**src/rtl/rf_access_ctrl.sv**
```systemverilog
// rtl/rf_access_ctrl.sv - initiator-side controller for the 32x32 register file
module rf_access_ctrl #(
    parameter int WIDTH        = 32,
    parameter int DEPTH        = 32,
    parameter int ADDRESSWIDTH = 5
) (
    input  logic                    clock,
    input  logic                    reset,
    input  logic                    req_valid,
    output logic                    req_ready,
    input  logic                    req_write,
    input  logic [ADDRESSWIDTH-1:0] req_addr,
    input  logic [ADDRESSWIDTH:0]   req_len,
    input  logic [WIDTH-1:0]        req_wdata,
    output logic                    rsp_valid,
    input  logic                    rsp_ready,
    output logic [WIDTH-1:0]        rsp_data,
    output logic [ADDRESSWIDTH-1:0] rsp_addr,
    output logic                    rsp_last,
    output logic                    rf_we,
    output logic [ADDRESSWIDTH-1:0] rf_dest,
    output logic [WIDTH-1:0]        rf_wdata,
    output logic [ADDRESSWIDTH-1:0] rf_source,
    input  logic [WIDTH-1:0]        rf_rdata
);
    localparam int LW = ADDRESSWIDTH + 1;
    localparam logic [LW-1:0]           DEPTH_LEN = LW'(DEPTH);
    localparam logic [LW-1:0]           ONE_LEN   = LW'(1);
    localparam logic [ADDRESSWIDTH-1:0] LAST_ADDR = ADDRESSWIDTH'(DEPTH - 1);
    localparam logic [ADDRESSWIDTH-1:0] ADDR_ONE  = ADDRESSWIDTH'(1);

    typedef enum logic [1:0] {S_IDLE, S_WRITE, S_READ, S_DRAIN} state_t;
    state_t r_state, w_state_next;

    logic                    r_req_ready, r_rsp_valid, r_rf_we;
    logic [ADDRESSWIDTH-1:0] r_rf_dest, r_rf_source, r_burst_addr;
    logic [WIDTH-1:0]        r_rf_wdata;
    logic [LW-1:0]           r_remain;
    logic                    r_s1_valid, r_s1_last, r_s2_valid, r_s2_last;
    logic [ADDRESSWIDTH-1:0] r_s2_addr;
    logic [2:0]              r_count;
    logic [WIDTH-1:0]        r_q_data [4];
    logic [ADDRESSWIDTH-1:0] r_q_addr [4];
    logic [3:0]              r_q_last;

    logic                    w_accept, w_accept_wr, w_accept_rd, w_issue;
    logic                    w_push, w_pop, w_ready_next;
    logic [LW-1:0]           w_len;
    logic [3:0]              w_occupancy;
    logic [2:0]              w_count_next, w_wr_idx;
    logic [ADDRESSWIDTH-1:0] w_req_addr_inc, w_burst_addr_inc;

    always_ff @(posedge clock) begin
        if (!reset) begin
            r_state <= S_IDLE;
        end else begin
            r_state <= w_state_next;
        end
    end

    always_comb begin
        w_len = req_len;
        if (req_len == '0) begin
            w_len = ONE_LEN;
        end else if (req_len > DEPTH_LEN) begin
            w_len = DEPTH_LEN;
        end
        w_accept    = r_req_ready && req_valid;
        w_accept_wr = w_accept && req_write;
        w_accept_rd = w_accept && !req_write;
        // Occupancy ignores a same-cycle pop, so the 4-entry FIFO can never be overrun.
        w_occupancy = {1'b0, r_count} + {3'b0, r_s1_valid} + {3'b0, r_s2_valid};
        w_issue     = (r_state == S_READ) && (w_occupancy < 4'd4);
        w_push      = r_s2_valid;
        w_pop       = r_rsp_valid && rsp_ready;
        w_count_next = r_count + {2'b0, w_push} - {2'b0, w_pop};
        w_wr_idx     = r_count - {2'b0, w_pop};
        w_req_addr_inc   = (req_addr == LAST_ADDR) ? '0 : req_addr + ADDR_ONE;
        w_burst_addr_inc = (r_burst_addr == LAST_ADDR) ? '0 : r_burst_addr + ADDR_ONE;

        w_state_next = r_state;
        case (r_state)
            S_IDLE: begin
                if (w_accept_wr) begin
                    w_state_next = S_WRITE;
                end else if (w_accept_rd) begin
                    // The first beat issues on the accept edge itself.
                    w_state_next = (w_len == ONE_LEN) ? S_DRAIN : S_READ;
                end
            end
            S_WRITE: w_state_next = S_IDLE;
            S_READ: begin
                if (w_issue && r_remain == ONE_LEN) begin
                    w_state_next = S_DRAIN;
                end
            end
            S_DRAIN: begin
                if (!r_s1_valid && !r_s2_valid && w_count_next == 3'd0) begin
                    w_state_next = S_IDLE;
                end
            end
            default: w_state_next = S_IDLE;
        endcase
        w_ready_next = (w_state_next == S_IDLE) && (w_count_next == 3'd0)
                       && !w_accept_rd && !w_issue && !r_s1_valid;
    end

    always_ff @(posedge clock) begin
        if (!reset) begin
            r_req_ready  <= 1'b0;
            r_rsp_valid  <= 1'b0;
            r_rf_we      <= 1'b0;
            r_rf_dest    <= '0;
            r_rf_wdata   <= '0;
            r_rf_source  <= '0;
            r_burst_addr <= '0;
            r_remain     <= '0;
            r_s1_valid   <= 1'b0;
            r_s1_last    <= 1'b0;
            r_s2_valid   <= 1'b0;
            r_s2_last    <= 1'b0;
            r_s2_addr    <= '0;
            r_count      <= '0;
            r_q_last     <= '0;
            for (int i = 0; i < 4; i++) begin
                r_q_data[i] <= '0;
                r_q_addr[i] <= '0;
            end
        end else begin
            r_req_ready <= w_ready_next;
            r_rf_we     <= w_accept_wr;
            if (w_accept_wr) begin
                r_rf_dest  <= req_addr;
                r_rf_wdata <= req_wdata;
            end
            r_s1_valid <= w_accept_rd || w_issue;
            if (w_accept_rd) begin
                r_rf_source  <= req_addr;
                r_s1_last    <= (w_len == ONE_LEN);
                r_burst_addr <= w_req_addr_inc;
                r_remain     <= w_len - ONE_LEN;
            end else if (w_issue) begin
                r_rf_source  <= r_burst_addr;
                r_s1_last    <= (r_remain == ONE_LEN);
                r_burst_addr <= w_burst_addr_inc;
                r_remain     <= r_remain - ONE_LEN;
            end
            r_s2_valid  <= r_s1_valid;
            r_s2_addr   <= r_rf_source;
            r_s2_last   <= r_s1_last;
            r_count     <= w_count_next;
            r_rsp_valid <= (w_count_next != 3'd0);
            // Shift-register FIFO: entry 0 is the registered response head.
            for (int i = 0; i < 3; i++) begin
                if (w_push && w_wr_idx == 3'(i)) begin
                    r_q_data[i] <= rf_rdata;
                    r_q_addr[i] <= r_s2_addr;
                    r_q_last[i] <= r_s2_last;
                end else if (w_pop) begin
                    if (3'(i + 1) < r_count) begin
                        r_q_data[i] <= r_q_data[i+1];
                        r_q_addr[i] <= r_q_addr[i+1];
                        r_q_last[i] <= r_q_last[i+1];
                    end else begin
                        r_q_data[i] <= '0;
                        r_q_addr[i] <= '0;
                        r_q_last[i] <= 1'b0;
                    end
                end
            end
            if (w_push && w_wr_idx == 3'd3) begin
                r_q_data[3] <= rf_rdata;
                r_q_addr[3] <= r_s2_addr;
                r_q_last[3] <= r_s2_last;
            end else if (w_pop) begin
                r_q_data[3] <= '0;
                r_q_addr[3] <= '0;
                r_q_last[3] <= 1'b0;
            end
        end
    end

    assign req_ready = r_req_ready;
    assign rsp_valid = r_rsp_valid;
    assign rsp_data  = r_q_data[0];
    assign rsp_addr  = r_q_addr[0];
    assign rsp_last  = r_q_last[0];
    assign rf_we     = r_rf_we;
    assign rf_dest   = r_rf_dest;
    assign rf_wdata  = r_rf_wdata;
    assign rf_source = r_rf_source;
endmodule

```
**config.mk**
```make
export PLATFORM = asap7
export DESIGN_NAME = rf_access_ctrl
export DESIGN_NICKNAME = d
export VERILOG_FILES = /design/src/rtl/rf_access_ctrl.sv
export SDC_FILE = /design/constraint.sdc
export NUM_CORES = 1
export LEC_CHECK = 0
export BUFFER_PORTS_ARGS = -buffer_cell BUFx2_ASAP7_75t_R
export CORE_ASPECT_RATIO = 1.2
export CORE_MARGIN = 2
export CORE_UTILIZATION = 64
export CORNER = TC
export CTS_BUF_LIST = BUFx4_ASAP7_75t_R
export DETAILED_ROUTE_END_ITERATION = 10
export PLACE_DENSITY = 0.87
export SKIP_CTS_REPAIR_TIMING = 1
export SYNTH_ARGS = -nofsm -noshare
export SYNTH_HDL_FRONTEND = slang
export SYNTH_SLANG_ARGS = --single-unit
```
**constraint.sdc**
```tcl
# times in ps, capacitances in fF
create_clock -name clock -period 440 [get_ports clock]
set_input_delay 66 -clock clock [delete_from_list [all_inputs] [get_ports clock]]
set_output_delay 66 -clock clock [all_outputs]
set_load 5 [all_outputs]
```
# Word level (Yosys, flattened, before mapping)
# Memory sizes are Yosys's and may differ from the RTL's.
# Index checks and enable logic that the tools add are counted.
[classes]
add_sub_neg = 9
n_lt_le_gt_ge = 5
eq_ne = 10
muxes = 98
n_bitwise = 22
n_reduce_logical = 33
[op_table]
columns = ["operator", "n"]
rows = [
  ["$mux 32", 11],
  ["$mux 5", 17],
  ["$mux 1", 61],
  ["$mux 6", 4],
  ["$or 1x1->1", 22],
  ["$logic_and 1x1->1", 16],
  ["$eq 6x1->1 const B", 2],
  ["$sub 6x1->6 const B", 2],
  ["$add 5x1->5 const B", 2],
  ["$eq 5x5->1 const B", 2],
  ["$reduce_bool 2->1", 5],
  ["$mux 2", 4],
  ["$pmux 2 s4", 1],
  ["$eq 3x2->1 const B", 2],
  ["$gt 6x6->1 const B", 1],
  ["$logic_not 3->1", 2],
  ["$logic_not 6->1", 1],
  ["$lt 2x3->1 const A", 2],
  ["$sub 3x1->3", 2],
  ["$logic_not 1->1", 5],
  ["$add 3x1->4", 1],
  ["$add 4x1->4", 1],
  ["$eq 2x2->1 const B", 2],
  ["$logic_not 2->1", 2],
  ["other kinds (7)", 7],
]
[word_totals]
reg_bits = 74
mem_bits_rw = 148
inputBits = 80
output_inout_bits = 83
word_cells = 198
mem_count = 2
[mem_list]
columns = ["memory", "depth", "word_bits", "rd", "rd_ports_with_merged_regs", "write_ports", "line_no", "text"]
rows = [
  ["r_q_data", 4, 32, 4, 0, 4, "42", "logic [WIDTH-1:0] r_q_data [4];"],
  ["r_q_addr", 4, 5, 4, 0, 4, "43", "logic [ADDRESSWIDTH-1:0] r_q_addr [4];"],
]

# Longest topological paths before layout
# Gate-level depths: netlist of run 1.
[logic_depth]
word_depth = 13
ltp_mapped = 8
mapped_depth_nobuf = 5

# Worst setup path before layout of run 1
# No wires, ideal clock.
[synth_timing]
path_kind = "reg-to-reg"
startpoint = "reg r_rsp_valid, in the netlist rsp_valid"
endpoint = "mem r_q_data[0][11]"
setup_time_ps = 20.0
arrival_ps = 261.7
required_ps = 420.0
slack_ps = 158.3
path_stages_with_launch = 8
path_buffers = 2
synth_period_minus_slack_ps = 281.7
cell_sequence = "DFFHQNx1 > INVx4 > AND3x1 > OR2x2 > AND4x1 > BUFx6f > BUFx6f > AO222x2"
[synth_rtl]
columns = ["element", "line_no", "text"]
rows = [
  ["start: declaration", "35", "logic r_req_ready, r_rsp_valid, r_rf_we;"],
  ["start signal: assignment", "152", "r_rsp_valid <= (w_count_next != 3'd0);"],
  ["end: declaration", "42", ""],
]

# Final worst setup path of run 1
[layout_timing]
startpoint = "reg r_count[1]"
endpoint = "reg r_remain[5]"
[layout_via]
elab_chain_len = 5
[layout_rtl]
columns = ["element", "line_no", "text"]
rows = [
  ["start: declaration", "41", "logic [2:0] r_count;"],
  ["start signal: assignment", "151", "r_count <= w_count_next;"],
  ["$add 3x1->4", "72", "w_occupancy = {1'b0, r_count} + {3'b0, r_s1_valid} + {3'b0, r_s2_valid};"],
  ["$add 4x1->4", "72", ""],
  ["$lt 4x3->1", "73", "w_issue = (r_state == S_READ) && (w_occupancy < 4'd4);"],
  ["$logic_and 1x1->1", "73", ""],
  ["$reduce_bool 2->1 (no line)", "--", ""],
  ["end signal: assignment", "141", "r_remain <= w_len - ONE_LEN;"],
  ["end signal: assignment", "146", "r_remain <= r_remain - ONE_LEN;"],
  ["end: declaration", "38", "logic [LW-1:0] r_remain;"],
]
# Every way passes these cells.
# A chain may end at the register's enable or synchronous reset.

==> results of run 1 <==
-- kinds of logic (layout without fill, tap and decap cells) --
group / after synthesis / after routing
simple gates: 201 / 201
flops: 222 / 222
buf+inv: 321 / 484
xor+xnor: 10 / 10
compound gates: 297 / 297
-- power groups by stage --
stage	combinational [mW]	clock, mW	sequential [mW]
final	0.313	0.428	0.696
after CTS	0.309	0.431	0.696
after detailed placement	0.308	0	0.719
after global routing	0.327	0.452	0.698
after floorplan	0.266	0	0.711
after global placement	0.304	0	0.718
-- cell type report --
| class | instances | area (um2) | share of cell area |
|---|---|---|---|
| inverters | 209 | 9.21 | 0.0583 |
| well taps | 118 | 3.44 | 0.0218 |
| multi-input cells | 508 | 58.7 | 0.372 |
| clock buffers | 51 | 5.21 | 0.0330 |
| clock inverters | 15 | 0.889 | 0.00563 |
| repair buffers | 209 | 15.7 | 0.0997 |
| flip-flops and latches | 222 | 64.7 | 0.410 |
-- flip-flops by register name, indices dropped and copies added (netlist names), 4 cells and up --
| register | count |
|---|---|
| rf_dest | 5 |
| r_q_last | 4 |
| r_remain | 6 |
| r_burst_addr | 5 |
| rf_wdata | 32 |
| r_q_data | 128 |
| r_s2_addr | 5 |
| r_q_addr | 20 |
| rf_source | 5 |
-- path summary, 6_finish.rpt --
check,end,slack (ps),depth (start not counted)
hold reg to reg,r_q_addr[0][13]$_SDFFCE_PP0P_,51,1
setup / recovery,r_remain[5]$_SDFFE_PN0P_,86,5
setup reg to reg,r_remain[5]$_SDFFE_PN0P_,86,5
hold / removal,rf_wdata[31]$_SDFFE_PN0P_,6,2
-- critical path: stages (launching register included) --
cell      delay [ps]
DFFHQNx1         103
AO211x2           50
AND5x2            79
AND4x1            51
XNOR2x1           25
AND3x1            26
-- routing by layer --
| metal | global-route usage | vias up | wire length, um |
|---|---|---|---|
| M1 | - | 3836 | - |
| M2 | 0.179 | 5069 | 946 |
| M3 | 0.178 | 568 | 1270 |
| M4 | 0.0502 | 118 | 369 |
| M5 | 0.0263 | 0 | 124 |
| M6 | 0 | 0 | 0 |
| M7 | 0 | - | 0 |
-- synthesized netlist by cell type, drive strengths merged --
| library cell | n |
|---|---|
| DFFHQN | 222 |
| INV | 209 |
| BUF | 112 |
| AO21 | 66 |
| AO222 | 59 |
| NOR2 | 59 |
| NAND2 | 52 |
| OA211 | 52 |
| OAI22 | 52 |
| AO22 | 38 |
| AND2 | 29 |
| AND3 | 16 |
| AND4 | 16 |
| OA21 | 15 |
| OR3 | 13 |
| XNOR2 | 7 |
| AOI21 | 6 |
| OR4 | 5 |
| AND5 | 4 |
| OAI21 | 4 |
| OR2 | 4 |
| XOR2 | 3 |
| NAND3 | 2 |
| AO211 | 1 |
| AO221 | 1 |
| AO32 | 1 |
| AOI211 | 1 |
| OA22 | 1 |
| OR5 | 1 |
-- cell usage in the layout, fill, tap and decap left out, types with 2 or more instances in the layout --
master      n
DFFHQNx1  222
INVx1     206
BUFx2     194
AO21x1     66
AO222x2    59
NOR2x1     57
OA211x2    52
OAI22x1    52
NAND2x1    52
BUFx4      51
AND2x2     28
AO22x2     20
AO22x1     18
AND3x1     16
INVx2      16
OA21x2     15
AND4x1     15
OR3x1      13
BUFx3      10
AOI21x1     6
XNOR2x2     6
OR4x1       5
BUFx6f      5
OR2x2       4
OAI21x1     4
AND5x1      3
NOR2x2      2
NAND3x1     2
XOR2x2      2
==> results.ini, run 1 <==
[hold_path]
hp-start=req_wdata[31]
worst_hold_path_type=in -> reg

[worst_setup_path]
r2r_start=r_count[1]$_SDFF_PN0_
end_kind=flop
critPathLaunchType=flop
startpoint=r_count[1]$_SDFF_PN0_
crit_fanout=22
worstPathArrival_ps=430
crit_type=reg -> reg
critPathRequiredTime_ps=516

[floorplan]
core_um2=215
rows=59
pin_count=163
chipHeight_um=20.3
initial_utilization=0.659
die_area_um2=357
die_w_um=17.6

[placement]
placedInstanceArea_um2=150
pre_cts_ws_ps=90.4
dp_hpwl_um=1880
dp_cells=1234
place.gp.congestion=0.555
port_buffers=162

[clocking]
clock_latency_ps=90
root_buffer=BUFx4
clk_transition_reported_paths_ps=19
cts-buffers-inserted=37
cts.path.max_buffers=3
htreeDepth=2
clock_sinks=222
cts_tree=done

[timing]
clock_skew_ps=6.29
max_freq_ghz=2.82
fin_tns_setup_ps=0
final.period_utilization=0.805
hold_viol=0
fin_hold_ws_ps=6.41
drv_slew=0
tightest_slew_ps=204
rsz0062_at_grt=no
fin_ws_ps=85.9
report.final.setup_viol=0
min_period_ps=354
slew-limit-headroom=0.361

[final_layout]
nets=1267
drive_gt1_frac=0.388
fill_cells=1009
antenna_cells=0
area_delta_synth_final_pct=11.4
fin_cells=1332
finish.utilization=0.734
postLayoutCellArea_um2=158

[yosys]
synth-simple-area-share=0.131
ys_ff_latch=222
netlist_instances=1051
synth_xor_area_frac=0.0115
syn_area_um2=142
synth_fa_ha_area_frac=0
synth.top_cell.area_share=0.457
yosysWarnings=1
synth_comb_area_leader=compound AO/OA/AOI/OAI gates
synth.avg_cell_area_um2=0.135
synth-seq-area-share=0.457
synth_top_cell_by_area=DFFHQNx1
yosys.cell_types.count=41
syn-num-nets=1131
synth_compound_area_frac=0.272
netlist_top_cells_area=DFFHQNx1 46%, AO222x2 7.3%, INVx1 6.4%

[pwr]
p_comb_frac=0.218
p_sw_mw=0.425
clockPowerShare=0.298
p_leak_nw=145
p_per_area_nw_per_um2=9090
sw_frac_of_total=0.296
internal_power_mw=1.01
total_power_mw=1.44
p_seq_frac=0.484
worst_ir_drop_vdd_v=0.00271

[global_routing]
grt_pass1_vias=8834
gr-total-overflow=0
track_usage=0.0886
grt_max_degree=76
grt_pass1_wl_um=4260

[job]
drv_cap=0

[outcome]
outcome=finished clean

[detailed_routing]
wire_per_inst_um=2.04
drtAntennaViolNets=0
dr.pass1.iters=4
drt_iter0_drc=237
via_count=9591
drc_errors=0
routed_wl_um=2710
viasPerCell=7.20

Note: power is estimated with default switching activity, not from simulation.
==> run 2, diff against run 1 <==
--- a/config.mk
+++ b/config.mk
@@ -5,14 +5,15 @@
 export SDC_FILE = /design/constraint.sdc
 export NUM_CORES = 1
 export LEC_CHECK = 0
+export ABC_AREA = 1
 export BUFFER_PORTS_ARGS = -buffer_cell BUFx2_ASAP7_75t_R
 export CORE_ASPECT_RATIO = 1.2
 export CORE_MARGIN = 2
-export CORE_UTILIZATION = 64
+export CORE_UTILIZATION = 54
 export CORNER = TC
 export CTS_BUF_LIST = BUFx4_ASAP7_75t_R
 export DETAILED_ROUTE_END_ITERATION = 10
-export PLACE_DENSITY = 0.87
+export PLACE_DENSITY = 0.78
 export SKIP_CTS_REPAIR_TIMING = 1
 export SYNTH_ARGS = -nofsm -noshare
 export SYNTH_HDL_FRONTEND = slang
==> constraint.sdc (replaced) <==
# times in ps, capacitances in fF
create_clock -name clock -period 310 [get_ports clock]
set_input_delay 46.5 -clock clock [delete_from_list [all_inputs] [get_ports clock]]
set_output_delay 46.5 -clock clock [all_outputs]
set_load 5 [all_outputs]
==> run 2 against run 1 <==
Compared with the run above:
- synthesized area is 8.9% higher
- setup slack got worse by 76 ps
- maximum frequency increased by 18%
- clock-buffer cell count down 2
- wire length is 16% higher
- utilization shrank 10 points
- hold slack lost 1.9 ps
- die area is 23% higher
- design area up 13%
- global-route usage decreased by 0.85 points
- first-iteration DRC count down 1.7%
- critical path type unchanged
- highest routed layer unchanged
==> results.ini, run 2 <==
[global_routing]
grt_max_degree=55
grt_pass1_wl_um=4760
track_usage=0.0801
gr-total-overflow=0
grt_pass1_vias=9884

[timing]
report.final.setup_viol=0
final.period_utilization=0.967
rsz0062_at_grt=no
slew-limit-headroom=0.437
drv_slew=0
max_freq_ghz=3.34
tightest_slew_ps=180
fin_tns_setup_ps=0
hold_viol=0
clock_skew_ps=6.75
min_period_ps=300

[hold_path]
worst_hold_path_type=in -> reg
hp-start=req_len[5]
hold_depth=4
min_to=r_s1_last$_SDFFE_PN0P_

[job]
drv_cap=0

[final_layout]
antenna_cells=0
largest_register=r_q_data
area_delta_synth_final_pct=15.6
postLayoutCellArea_um2=179
largest_reg_flops=128
drive_gt1_frac=0.363
nets=1585
final_cell_mix=270 x BUFx2, 259 x INVx1, 222 x DFFHQNx1
final_common_cell=BUFx2

[yosys]
netlist_top_cells_area=DFFHQNx1 42%, AO21x1 8.3%, NOR2x1 7.5%
netlist_instances=1262
synth.avg_cell_area_um2=0.122
ys.flop_type=DFFHQNx1
synth.top_cell.area_share=0.419
synth-seq-area-share=0.419
synth_fa_ha_area_frac=0
synth_xor_area_frac=0.00727
synth_comb_area_leader=compound AO/OA/AOI/OAI gates
syn_area_um2=154
yosys.cell_types.count=39
yosysMostFrequentCell=INVx1
synth-simple-area-share=0.152
yosysWarnings=1
yosys-top-cells-count=259 x INVx1, 222 x DFFHQNx1, 146 x AO21x1, 132 x NOR2x1, 101 x OA21x2
ys_ff_latch=222
synth_compound_area_frac=0.278
syn-num-nets=1342
synth_top_cell_by_area=DFFHQNx1
synthArstFlopShare=0

[worst_setup_path]
reg2reg_slack_ps=10
worstPathArrival_ps=384
r2r_cells=8
end_kind=flop
crit_type=reg -> reg
crit_fanout=31
r2r_start=rsp_valid$_SDFF_PN0_
critPathRequiredTime_ps=394
reg2reg_to=r_q_data[0][61]$_SDFFCE_PP0P_
critPathLaunchType=flop

[floorplan]
die_area_um2=438
initial_utilization=0.548
rows=68
die_w_um=19.4
pin_count=163
chipHeight_um=22.5
core_um2=282

[outcome]
outcome=finished clean

[detailed_routing]
drc_errors=0
wire_per_inst_um=1.90
viasPerCell=6.58
drtAntennaViolNets=0
routed_wl_um=3150
dr.pass1.iters=6
drt_iter0_drc=233
via_count=10900

[clocking]
clock_latency_ps=93
htreeDepth=2
clk_transition_reported_paths_ps=19
cts.path.max_buffers=3
clock_sinks=222
cts_tree=done
cts-buffers-inserted=38
root_buffer=BUFx4

[placement]
port_buffers=162
place.gp.congestion=0.563
placedInstanceArea_um2=165
dp_hpwl_um=2160

[pwr]
total_power_mw=2.31
p_per_area_nw_per_um2=12900
p_leak_nw=172
worst_ir_drop_vdd_v=0.00472

## run 2: worst max path at each step
stage | from | cells after the start | endpoint | slack, ps
after floorplan | rsp_valid$_SDFF_PN0_ | 10 | r_q_addr[0][15]$_SDFFCE_PP0P_ | -5
after global placement | rsp_valid$_SDFF_PN0_ | 7 | r_q_data[0][25]$_SDFFCE_PP0P_ | 13
after detailed placement | r_count[0]$_SDFF_PN0_ | 8 | r_q_data[0][56]$_SDFFCE_PP0P_ | 7
after CTS | r_count[0]$_SDFF_PN0_ | 8 | r_q_data[0][56]$_SDFFCE_PP0P_ | 4
after global routing | r_count[0]$_SDFF_PN0_ | 9 | r_q_data[0][91]$_SDFFCE_PP0P_ | 2
final | rsp_valid$_SDFF_PN0_ | 8 | r_q_data[0][61]$_SDFFCE_PP0P_ | 10
## run 2: kinds of logic (layout without fill, tap and decap cells)
family,after synthesis,after routing
AO/OA/AOI/OAI,397,397
XOR/XNOR,7,7
buffers and inverters,377,638
flip-flops,222,222
AND/OR/NAND/NOR,259,260
## run 2: critical path, stage by stage, from the launching register on
cell	delay [ps]
DFFHQNx1	62
INVx3	17
AND3x2	35
AND2x4	22
OA21x2	31
BUFx6f	30
NOR2x1	19
AO21x1	25
AO22x2	26
## run 2: stage by stage
step / hold slack (ps) / instances / utilization / setup slack [ps]
after floorplan: 51.2 / 1262 / - / -4.74
after global placement: 52.4 / 1491 / 0.585 / 12.7
after detailed placement: 52.4 / 1491 / 0.585 / 6.74
after CTS: -27.1 / 1550 / 0.605 / 4.05
after global routing: 0.259 / 1660 / 0.634 / 2.21
final: 4.50 / 1660 / 0.634 / 10.2
## run 2: metal layers
metal | wire length [um] | up-vias | track usage
M4 | 359 | 132 | 0.0415
M5 | 122 | 0 | 0.0212
M7 | 0 | - | 0
M2 | 1110 | 5711 | 0.159
M1 | - | 4509 | -
M3 | 1560 | 567 | 0.167
M6 | 0 | 0 | 0
## run 2: report_power, final
| part | total (mW) | switching, mW | internal [mW] |
|---|---|---|---|
| clock network | 0.589 | 0.301 | 0.288 |
| logic | 0.690 | 0.401 | 0.289 |
| registers | 1.03 | 0.0468 | 0.980 |
## run 2: final cells by class
cell class | instances | area [um2]
clock inverter | 10 | 0.598
clock buffer | 49 | 5.00
sequential | 222 | 64.7
multi-input combinational | 664 | 67.8
timing repair buffer | 317 | 24.9
inverter | 262 | 11.5
tap | 136 | 3.97
fill | 1461 | 103
==> run 3, diff against run 2 <==
==> config.mk (replaced) <==
export PLATFORM = asap7
export DESIGN_NAME = rf_access_ctrl
export DESIGN_NICKNAME = d
export VERILOG_FILES = /design/src/rtl/rf_access_ctrl.sv
export SDC_FILE = /design/constraint.sdc
export NUM_CORES = 1
export LEC_CHECK = 0
export BUFFER_PORTS_ARGS = -buffer_cell BUFx2_ASAP7_75t_R
export CORE_ASPECT_RATIO = 1.2
export CORE_MARGIN = 2
export CORE_UTILIZATION = 53
export CORNER = TC
export CTS_BUF_LIST = BUFx4_ASAP7_75t_R
export DETAILED_ROUTE_END_ITERATION = 10
export PLACE_DENSITY = 0.77
export SKIP_CTS_REPAIR_TIMING = 1
export SYNTH_ARGS = -nofsm -noshare
export SYNTH_HDL_FRONTEND = slang
export SYNTH_SLANG_ARGS = --single-unit
export TNS_END_PERCENT = 50
==> run 3 against run 2 <==
Compared with the run above:
- cell count is 11% lower
- global-route usage down 0.36 points
- largest power group unchanged
- non-clock buffer count rose by 27
- highest routed layer unchanged
==> results.ini, run 3 (synthesized netlist as in run 1, its figures left out) <==
[floorplan]
chipHeight_um=21.9
die_area_um2=415
rows=65
die_w_um=18.9
initial_utilization=0.544
pin_count=163
core_um2=261

[clocking]
clock_sinks=222
cts-buffers-inserted=38
root_buffer=BUFx4
cts_tree=done
cts.path.max_buffers=3
clock_latency_ps=92
htreeDepth=2
clk_transition_reported_paths_ps=18

[pwr]
p_leak_nw=159
p_per_area_nw_per_um2=12400
worst_ir_drop_vdd_v=0.00469
total_power_mw=2.10

[timing]
clock_skew_ps=5.79
tightest_slew_ps=109
min_period_ps=301
max_freq_ghz=3.32
fin_tns_setup_ps=0
final.period_utilization=0.972
drv_slew=0
report.final.setup_viol=0
hold_viol=0
slew-limit-headroom=0.658
fin_ws_ps=8.60
rsz0062_at_grt=no

[detailed_routing]
viasPerCell=6.90
routed_wl_um=2940
drc_errors=0
via_count=10200
drt_iter0_drc=218
wire_per_inst_um=1.99
dr.pass1.iters=5
drtAntennaViolNets=0

[final_layout]
final_cell_mix=305 x BUFx2, 222 x DFFHQNx1, 206 x INVx1
drive_gt1_frac=0.448
fill_cells=1186
fin_cells=1476
largest_register=r_q_data
final_common_cell=BUFx2
nets=1403
antenna_cells=0
largest_reg_flops=128
area_delta_synth_final_pct=19.4

[worst_setup_path]
critPathLaunchType=flop
worstPathArrival_ps=380
reg2reg_slack_ps=9
crit_type=reg -> reg
crit_fanout=37
end_kind=flop
critPathRequiredTime_ps=388
r2r_start=rsp_valid$_SDFF_PN0_
reg2reg_to=r_q_data[0][3]$_SDFFCE_PP0P_
r2r_cells=6

[placement]
port_buffers=162
dp_cells=1270
place.gp.congestion=0.564
pre_cts_ws_ps=17.8
dp_hpwl_um=2000

[global_routing]
grt_pass1_wl_um=4300
grt_max_degree=75
grt_pass1_vias=8731
gr-total-overflow=0
track_usage=0.0765

[hold_path]
hp-start=req_len[5]
min_to=r_s1_last$_SDFFE_PN0P_
hold_depth=4
worst_hold_path_type=in -> reg

[outcome]
outcome=finished clean

[job]
drv_cap=0

==> run 3: cell count changes in the layout (fill, tap and decap cells not counted), moves of 23 or more <==
cell / delta
OA21x2: -86
AO21x1: -80
NOR2x1: -74
AO222x2: +59
INVx1: -53
OA211x2: +49
BUFx2: +35
AO32x1: -34
NAND2x1: -23
==> run 3: per-layer routing <==
| layer | vias to the layer above | wire length [um] | part of all wire | GRT usage |
|---|---|---|---|---|
| M1 | 4105 | - | - | - |
| M5 | 0 | 97 | 0.033 | 0.0203 |
| M3 | 598 | 1360 | 0.46 | 0.148 |
| M7 | - | 0 | 0 | 0 |
| M4 | 98 | 387 | 0.13 | 0.0464 |
| M6 | 0 | 0 | 0 | 0 |
| M2 | 5382 | 1090 | 0.37 | 0.161 |
==> run 3: worst max-delay path by stage <==
| stage | startpoint | slack (ps) | cells past startpoint | endpoint |
|---|---|---|---|---|
| final | rsp_valid$_SDFF_PN0_ | 9 | 6 | r_q_data[0][3]$_SDFFCE_PP0P_ |
| after global routing | rsp_valid$_SDFF_PN0_ | 4 | 6 | r_q_data[0][5]$_SDFFCE_PP0P_ |
| after CTS | r_s1_valid$_SDFF_PN0_ | 14 | 6 | r_burst_addr[4]$_SDFFE_PN0P_ |
| after detailed placement | r_count[1]$_SDFF_PN0_ | 18 | 7 | r_burst_addr[3]$_SDFFE_PN0P_ |
| after global placement | r_count[1]$_SDFF_PN0_ | 18 | 7 | r_burst_addr[3]$_SDFFE_PN0P_ |
| after floorplan | rsp_valid$_SDFF_PN0_ | 28 | 7 | r_q_data[0][11]$_SDFFCE_PP0P_ |
==> run 3: final cells by class <==
type,count,area [um2],share of cell area
Sequential cell,222,64.7,0.383
Multi-Input combinational cell,508,58.7,0.347
Timing Repair Buffer,344,26.6,0.157
Inverter,209,9.21,0.0545
Clock buffer,55,5.61,0.0332
Tap cell,130,3.79,0.0224
Clock inverter,8,0.496,0.00293
==> run 3: worst max-delay path, stage by stage (launching register included) <==
cell,delay [ps]
DFFHQNx1,74
INVx4,25
AND3x1,38
OR2x2,30
AND4x1,35
BUFx6f,30
AO222x2,38
==> run 3: power breakdown <==
group	internal (mW)	leakage, nW	switching (mW)
Clock	0.321	7.03	0.301
Sequential	0.941	48.7	0.0421
Combinational	0.221	103	0.271
Total	1.48	159	0.615
==> run 3: stage by stage <==
stage                      util  hold WS (ps)  cell area, um2
after floorplan               -          49.9             142
after global placement    0.586          51.0             153
after detailed placement  0.586          51.6             153
after CTS                 0.609         -23.6             159
after global routing      0.649        -0.231             169
final                     0.649          5.12             169
